`config.mk`:
```
export PLATFORM = asap7
export DESIGN_NAME = rom_stream_reader
export DESIGN_NICKNAME = d
export VERILOG_FILES = /design/src/rtl/rom_stream_reader.sv
export SDC_FILE = /design/constraint.sdc
export NUM_CORES = 1
export LEC_CHECK = 0
export ABC_AREA = 0
export BUFFER_PORTS_ARGS = -buffer_cell BUFx2_ASAP7_75t_R
export CORE_MARGIN = 0.75
export CORE_UTILIZATION = 56
export CORNER = BC
export CTS_CLUSTER_SIZE = 20
export DETAILED_ROUTE_END_ITERATION = 16
export PLACE_DENSITY = 0.8
export SYNTH_ARGS = -nofsm -noshare
export SYNTH_HDL_FRONTEND = slang
export SYNTH_SLANG_ARGS = --single-unit
```
`constraint.sdc`:
```
# times in ps, capacitances in fF
create_clock -name clk -period 200 [get_ports clk]
set_input_delay 30 -clock clk [delete_from_list [all_inputs] [get_ports clk]]
set_output_delay 30 -clock clk [all_outputs]
set_load 1 [all_outputs]
```
`src/rtl/rom_stream_reader.sv`:
```
// Streams a run of consecutive words from a single-port, one-cycle-latency ROM
// onto a valid/ready interface through a 2-entry buffer sized for that latency.
//
// state | meaning
// IDLE  | waiting for start; count=0 commands only pulse done
// READ  | issuing ROM reads while the buffer has room
// DRAIN | last read issued; waiting for buffer and in-flight read to empty
module rom_stream_reader #(
    parameter int ADDR_W = 3,
    parameter int DATA_W = 4
) (
    input  logic              clk,
    input  logic              rst,
    input  logic              start,
    input  logic [ADDR_W-1:0] start_addr,
    input  logic [ADDR_W:0]   count,
    output logic              rom_en,
    output logic [ADDR_W-1:0] rom_addr,
    input  logic [DATA_W-1:0] rom_data,
    output logic              out_valid,
    input  logic              out_ready,
    output logic [DATA_W-1:0] out_data,
    output logic              out_last,
    output logic              busy,
    output logic              done
);

    typedef enum logic [1:0] {IDLE, READ, DRAIN} state_t;

    state_t            state;
    logic [ADDR_W-1:0] next_addr;
    logic [ADDR_W-1:0] last_addr;
    logic [ADDR_W:0]   remaining;
    logic              pending;
    logic              pend_last;
    logic [DATA_W-1:0] mem_data [2];
    logic              mem_last [2];
    logic              wr_ptr;
    logic              rd_ptr;
    logic [1:0]        fcnt;
    logic [2:0]        inflight;
    logic              pop;
    logic              issue;

    assign inflight  = {1'b0, fcnt} + {2'b00, pending};
    assign out_valid = (fcnt != 2'd0);
    assign pop       = out_valid & out_ready;

    // A read may be issued into a full pipeline only if a word leaves this cycle.
    assign issue = (state == READ) && (remaining != '0) &&
                   ((inflight < 3'd2) || ((inflight == 3'd2) && pop));

    assign rom_en   = issue;
    assign rom_addr = issue ? next_addr : last_addr;
    assign out_data = mem_data[rd_ptr];
    assign out_last = out_valid & mem_last[rd_ptr];
    assign busy     = (state != IDLE);

    always_ff @(posedge clk) begin
        if (rst) begin
            state     <= IDLE;
            next_addr <= '0;
            last_addr <= '0;
            remaining <= '0;
            pending   <= 1'b0;
            pend_last <= 1'b0;
            wr_ptr    <= 1'b0;
            rd_ptr    <= 1'b0;
            fcnt      <= 2'd0;
            done      <= 1'b0;
            for (int i = 0; i < 2; i++) begin
                mem_data[i] <= '0;
                mem_last[i] <= 1'b0;
            end
        end else begin
            done    <= 1'b0;
            pending <= issue;

            if (issue) begin
                pend_last <= (remaining == (ADDR_W+1)'(1));
                last_addr <= next_addr;
                next_addr <= next_addr + 1'b1;
                remaining <= remaining - 1'b1;
            end

            if (pending) begin
                mem_data[wr_ptr] <= rom_data;
                mem_last[wr_ptr] <= pend_last;
                wr_ptr           <= ~wr_ptr;
            end

            if (pop) begin
                rd_ptr <= ~rd_ptr;
            end

            case ({pending, pop})
                2'b10:   fcnt <= fcnt + 2'd1;
                2'b01:   fcnt <= fcnt - 2'd1;
                default: fcnt <= fcnt;
            endcase

            case (state)
                IDLE: begin
                    if (start) begin
                        if (count != '0) begin
                            next_addr <= start_addr;
                            remaining <= count;
                            state     <= READ;
                        end else begin
                            done <= 1'b1;
                        end
                    end
                end
                READ: begin
                    if (issue && (remaining == (ADDR_W+1)'(1))) begin
                        state <= DRAIN;
                    end
                end
                DRAIN: begin
                    // Leave on the edge that empties the buffer so done lands right after the last pop.
                    if (!pending && ((fcnt == 2'd0) || ((fcnt == 2'd1) && pop))) begin
                        state <= IDLE;
                        done  <= 1'b1;
                    end
                end
                default: state <= IDLE;
            endcase
        end
    end

endmodule

```
==> results of run 1 <==
## path summary, 6_finish.rpt
check | end | slack, ps
worst min-delay path | pend_last | 4
worst max-delay path | rom_addr[0] | -18
worst max register to register | remaining[1] | 22
worst min register to register | last_addr[0] | 43
## worst max-delay path, delay by kind of cell (launching register included)
| family | cells | cell delay, ps |
|---|---|---|
| AO/OA/AOI/OAI | 1 | 6 |
| buffers and inverters | 2 | 21 |
| flip-flops | 1 | 41 |
| AND/OR/NAND/NOR | 4 | 82 |
## what timing repair did
action | 4_1_cts | 5_1_grt
hold buffers | 0 | 0
setup endpoints to repair | 4 | 4
setup buffers | 6 | 4
gates resized for setup | 7 | 1
pin swaps | 3 | 2
## flip-flops by register name, indices dropped and copies added (netlist names), 2 cells and up, named ones only
name and flops:
remaining 4, last_addr 3, mem_data 8, fcnt 2, next_addr 3, mem_last 2, state 2
## metal layers
metal  global-route usage [%]  vias up
M3                       17.8      109
M5                       2.63        0
M2                       19.5      870
M1                          -      669
M6                          0        0
M4                       3.70       18
M7                          0        -
## area by class of cell
| cell class | count | area (sq um) |
|---|---|---|
| multi-input combinational | 107 | 11.5 |
| tap | 44 | 1.28 |
| inverter | 21 | 1.06 |
| sequential | 30 | 8.75 |
| timing repair buffer | 48 | 3.86 |
| clock buffer | 7 | 0.831 |
| fill | 182 | 9.49 |
| clock inverter | 1 | 0.0729 |
## cell families (layout without fill, tap and decap cells)
kind of cell           after synthesis  count (layout)  share of synthesized area [%]
flip-flops                          30              30                           40.1
AO/OA/AOI/OAI                       45              45                           24.5
XOR/XNOR                             5               5                           3.75
buffers and inverters               29              77                           8.43
AND/OR/NAND/NOR                     57              57                           23.2
## per-stage QoR
step,util [%],instances
after floorplan,-,166
after CTS,73.2,254
after global routing,74.3,258
after detailed placement,68.5,240
final,74.3,258
after global placement,68.5,240
## report_power, final
| group | switching, mW | total [mW] | leakage [nW] | internal, mW |
|---|---|---|---|---|
| Sequential | 0.0190 | 0.277 | 4.91 | 0.258 |
| Clock | 0.0841 | 0.188 | 0.723 | 0.103 |
| Combinational | 0.0859 | 0.197 | 12.9 | 0.111 |
## cell usage in the layout (no fill, tap or decap), types with 2 or more instances in the layout
master / instances
BUFx12_ASAP7_75t_R: 2
OR3x1_ASAP7_75t_R: 12
OA21x2_ASAP7_75t_R: 10
OAI21x1_ASAP7_75t_R: 2
AOI211x1_ASAP7_75t_R: 4
AND3x1_ASAP7_75t_R: 7
OA211x2_ASAP7_75t_R: 12
AOI21x1_ASAP7_75t_R: 6
INVx1_ASAP7_75t_R: 20
OR4x1_ASAP7_75t_R: 4
AND2x2_ASAP7_75t_R: 6
DFFHQNx1_ASAP7_75t_R: 30
AND2x4_ASAP7_75t_R: 3
BUFx3_ASAP7_75t_R: 25
XNOR2x2_ASAP7_75t_R: 3
AO32x1_ASAP7_75t_R: 7
AO221x1_ASAP7_75t_R: 2
BUFx2_ASAP7_75t_R: 28
NOR2x1_ASAP7_75t_R: 2
AO21x1_ASAP7_75t_R: 2
NAND2x1_ASAP7_75t_R: 19
==> impl_metrics.json, run 1 <==
{
  "status": "complete, but fails checks",
  "wl_m3_microns": 206,
  "hold_path.class": "input pin to flip-flop",
  "final-hold-violation-count": 0,
  "hold-path-cell-count": 2,
  "r2r-start": "fcnt[1]",
  "floorplan.die.height_microns": 7.74,
  "slew-limit-headroom_pct": 78.3,
  "stdcell_area_sq_um": 27.4,
  "synth_seq_area_share_pct": 40.1,
  "clock_tree.buffer_depth": 2,
  "path_type_of_the_worst_setup_path": "flip-flop to output pin",
  "worstSetupEndpointType": "output pin",
  "fin_hold_ws_ps": 4.38,
  "dr_total_vias": 1666,
  "grt_max_degree": 17,
  "worst-slew-pin-transition_ps": 69.5,
  "detailedRoute.firstPassIterationCount": 3,
  "place.detailed.hpwl_microns": 300,
  "postSynthRegisterBits": 30,
  "power_density_relative_to_cell_area_mw_per_mm2": 24100,
  "netlist_instances": 166,
  "worstPathCellList": "AND4x1 > OR3x1 > OR2x6 > INVx11 > AND2x4 > AOI21x1 > BUFx3",
  "synth-warning-count": 1,
  "first_global_vias": 1572,
  "synth.top_cells.by_area": "DFFHQNx1_ASAP7_75t_R, NAND2x1_ASAP7_75t_R, OA211x2_ASAP7_75t_R, OR3x1_ASAP7_75t_R, OA21x2_ASAP7_75t_R",
  "area_after_detailed_placement_sq_um": 25.3,
  "min_period_ps": 218,
  "cp_slowest_cell": "DFFHQNx1_ASAP7_75t_R",
  "tritoncts_clock_tree": "done",
  "failed_checks": "negative setup slack",
  "synth.distinct_cells": 24,
  "first_pass_grt_wire_length_microns": 669,
  "post-layout-total-power_mw": 0.661,
  "post-route-drc-count": 0,
  "clock-skew-final_ps": 3.46,
  "setup_violations": 4,
  "detail_route.wirelength.m2_microns": 158,
  "insertion_delay_ps": 38,
  "max_cap_viols": 0,
  "topRoutingLayerUsed": "M5",
  "worst_slack_ps": -17.7,
  "initial_core_util_pct": 59.1,
  "globalRoute.totalOverflow": 0,
  "input_output_buffers": 26,
  "place_congestion": 0.504,
  "clk_pin_slew_ps": 24,
  "grt_use_total_pct": 8.97,
  "synth_ff_type": "DFFHQNx1_ASAP7_75t_R",
  "worst_slack_placed_ps": 6.84,
  "viasPerCell": 6.46,
  "cp_slowest_stage_delay_ps": 41,
  "post-synth-top-area-fraction_pct": 40.1,
  "netlist_top_cells_count": "DFFHQNx1_ASAP7_75t_R, INVx1_ASAP7_75t_R, NAND2x1_ASAP7_75t_R, OA211x2_ASAP7_75t_R, OR3x1_ASAP7_75t_R",
  "fmaxAchievable_ghz": 4.59,
  "leakagePower_nw": 18.5,
  "wirelength_microns": 412,
  "most_frequent_cell_after_synthesis": "DFFHQNx1_ASAP7_75t_R",
  "std_cell_rows": 22,
  "cp_data_arrival_time_ps": 188,
  "post_synthesis_area_per_instance_sq_um": 0.131,
  "htreeDepth": 2,
  "timing.critical_path.from": "remaining[1]",
  "netlist_area_sq_um": 21.8,
  "postSynth.asyncResetShare_pct": 0,
  "coreArea_sq_um": 36.9,
  "hold_path_startpoint": "rst",
  "max-vdd-ir-drop_uv": 7270,
  "cts_root_buf": "BUFx2_ASAP7_75t_R",
  "postRouteAntennaNets": 0,
  "wl_per_cell_microns": 1.60,
  "layout_worst_path_cycle_share_pct": 109,
  "dr.first_iter.drc_count": 55,
  "critPathMaxFanout": 6,
  "worst-endpoint-required_ps": 170,
  "dr_wl_m4_microns": 38,
  "setup_total_negative_slack_ps": -63.4,
  "synth_top_cell_by_area": "DFFHQNx1_ASAP7_75t_R",
  "worst_setup_path_start_kind": "flip-flop",
  "die_width_microns": 7.74,
  "clock_sinks": 30,
  "die_area_sq_um": 59.9,
  "drive_gt1_share_pct": 44.4,
  "tritoncts.num_buffers": 5,
  "mappedNetlistNets": 181,
  "grt_setup_unrepaired": "yes",
  "diodes_inserted": 0,
  "area_overhead_of_the_layout_relative_to_synthesis_pct": 25.7,
  "io_pins": 27,
  "final_net_count": 228,
  "maxSlewViolCount": 0,
  "worst-r2r-cell-count": 6
}
No activity file was read; power rests on OpenSTA's default activity.
==> run 2: changes to the inputs <==
--- a/config.mk
+++ b/config.mk
@@ -8,11 +8,11 @@
 export ABC_AREA = 0
 export BUFFER_PORTS_ARGS = -buffer_cell BUFx2_ASAP7_75t_R
 export CORE_MARGIN = 0.75
-export CORE_UTILIZATION = 56
+export CORE_UTILIZATION = 51
 export CORNER = BC
 export CTS_CLUSTER_SIZE = 20
 export DETAILED_ROUTE_END_ITERATION = 16
-export PLACE_DENSITY = 0.8
+export PLACE_DENSITY = 0.77
 export SYNTH_ARGS = -nofsm -noshare
 export SYNTH_HDL_FRONTEND = slang
 export SYNTH_SLANG_ARGS = --single-unit
==> constraint.sdc (replaced) <==
# times in ps, capacitances in fF
create_clock -name clk -period 180 [get_ports clk]
set_input_delay 27 -clock clk [delete_from_list [all_inputs] [get_ports clk]]
set_output_delay 27 -clock clk [all_outputs]
set_load 1 [all_outputs]
==> impl_metrics.json, run 2 (synthesis gave the netlist of run 1 again) <==
{
  "status": "complete, but fails checks",
  "failed_checks": "negative setup slack",
  "final_net_count": 237,
  "place.detailed.hpwl_microns": 307,
  "wirelength_microns": 412,
  "post-layout-total-power_mw": 0.710,
  "filler_cell_count": 230,
  "input_output_buffers": 26,
  "utilization_pct": 70.3,
  "slew-limit-headroom_pct": 78.1,
  "tritoncts_clock_tree": "done",
  "post-route-drc-count": 0,
  "pwr-share-comb_pct": 33.5,
  "grt_use_total_pct": 8.12,
  "fmaxAchievable_ghz": 4.61,
  "area_overhead_of_the_layout_relative_to_synthesis_pct": 29.7,
  "drive_gt1_share_pct": 47.5,
  "clock-skew-final_ps": 2.93,
  "switching_part_of_the_total_power_pct": 29.1,
  "area_after_detailed_placement_sq_um": 26.4,
  "cp_data_arrival_time_ps": 190,
  "die_area_sq_um": 64.6,
  "worstSetupEndpointType": "output pin",
  "layoutNonFillerInstCount": 269,
  "max-vdd-ir-drop_uv": 6900,
  "diodes_inserted": 0,
  "first_global_vias": 1626,
  "worst-slew-pin-transition_ps": 70.1,
  "min_period_ps": 217,
  "place_congestion": 0.523,
  "htreeDepth": 2,
  "globalRoute.totalOverflow": 0,
  "internal_power_mw": 0.503,
  "io_pins": 27,
  "grt_max_degree": 21,
  "critPathMaxFanout": 5,
  "viasPerCell": 6.26,
  "std_cell_rows": 23,
  "wl_per_cell_microns": 1.53,
  "clock_tree.buffer_depth": 2,
  "max_reg_flops": 8,
  "clock_power_share_pct": 23.2,
  "leakagePower_nw": 19.5,
  "final-hold-violation-count": 0,
  "dr.first_iter.drc_count": 26,
  "max_cap_viols": 0,
  "initial_core_util_pct": 54.2,
  "worst_setup_path_start_kind": "flip-flop",
  "cts_root_buf": "BUFx2_ASAP7_75t_R",
  "placedCellCount": 252,
  "p_seq_share_pct": 43.3,
  "final_common_cell": "BUFx3_ASAP7_75t_R",
  "groute.layer.m2.usage_pct": 17.7,
  "detailedRoute.firstPassIterationCount": 2,
  "clock_sinks": 30,
  "clk_pin_slew_ps": 22,
  "power_density_relative_to_cell_area_mw_per_mm2": 25100,
  "floorplan.die.height_microns": 8.04,
  "first_pass_grt_wire_length_microns": 689,
  "largest_registers": "mem_data (8), remaining (4)",
  "worst-endpoint-required_ps": 153,
  "grt_setup_unrepaired": "yes",
  "stdcell_area_sq_um": 28.3,
  "maxSlewViolCount": 0,
  "global_route.peak_usage_layer": "M2",
  "grtUsagem3_pct": 16.3,
  "worst_slack_ps": -36.9,
  "coreArea_sq_um": 40.2,
  "dr_total_vias": 1683,
  "setup_violations": 4,
  "insertion_delay_ps": 37,
  "layout_worst_path_cycle_share_pct": 121,
  "max_flop_register": "mem_data",
  "most-common-layout-cells": "BUFx3_ASAP7_75t_R, DFFHQNx1_ASAP7_75t_R, BUFx2_ASAP7_75t_R, INVx1_ASAP7_75t_R, NAND2x1_ASAP7_75t_R",
  "hold_path.class": "input pin to flip-flop",
  "die_width_microns": 8.04,
  "tritoncts.num_buffers": 5,
  "path_type_of_the_worst_setup_path": "flip-flop to output pin",
  "m4_usage_pct": 2.52,
  "postRouteAntennaNets": 0,
  "total_switching_power_mw": 0.207
}
## run 2: power by group through the flow
| stage | registers [mW] | clock network (mW) | logic (mW) |
|---|---|---|---|
| 2_1_floorplan | 0.315 | 0 | 0.151 |
| 3_3_place_gp | 0.317 | 0 | 0.208 |
| 3_5_place_dp | 0.317 | 0 | 0.210 |
| 4_1_cts | 0.308 | 0.167 | 0.230 |
| 5_1_grt | 0.309 | 0.175 | 0.248 |
| 6_report | 0.308 | 0.165 | 0.238 |
## run 2: layout make-up
type / count / area [sq um] / area share [%]
tap: 46 / 1.34 / 4.74
inverter: 21 / 1.06 / 3.76
sequential: 30 / 8.76 / 31.0
clock buffer: 8 / 0.714 / 2.53
multi-input combinational: 107 / 11.5 / 40.8
timing repair buffer: 57 / 4.84 / 17.1
## run 2: critical path, cell delays in order, from the launching register on
cell and delay, ps:
DFFHQNx1_ASAP7_75t_R 40, AND4x1_ASAP7_75t_R 19, OR3x1_ASAP7_75t_R 25, OR2x6_ASAP7_75t_R 26, INVx11_ASAP7_75t_R 7, AND2x4_ASAP7_75t_R 14, AOI21x1_ASAP7_75t_R 6, BUFx3_ASAP7_75t_R 14
## run 2: worst paths after layout
check | startpoint | to | slack (ps) | cells after the start
hold reg to reg | last_addr[0] | last_addr[0] | 43 | 1
setup / recovery | remaining[3] | rom_addr[0] | -37 | 7
hold / removal | count[1] | remaining[1] | 2 | 2
setup reg to reg | remaining[1] | next_addr[2] | 3 | 7
## run 2: stage by stage
step	TNS, ps	hold slack (ps)	setup WS [ps]
after floorplan	-9.60	29.3	-5.28
after global placement	-8.24	42.2	-3.04
after detailed placement	-16.8	43.0	-5.43
after CTS	-125	0.879	-34.1
after global routing	-167	0.246	-43.7
final	-133	2.04	-36.9
## run 2: routing by layer
layer	vias up	wire (microns)	part of all wire (%)
M6	0	0	0
M7	-	0	0
M5	0	15	3.6
M4	24	24	5.8
M1	686	-	-
M3	86	208	50
M2	887	163	40
## run 2: timing repair
action	in CTS	in global routing
endpoints found under the setup margin	7	11
hold buffers	0	1
gates resized for setup	11	3
setup buffers	4	6
hold endpoints to repair	0	1
pin swaps	4	4
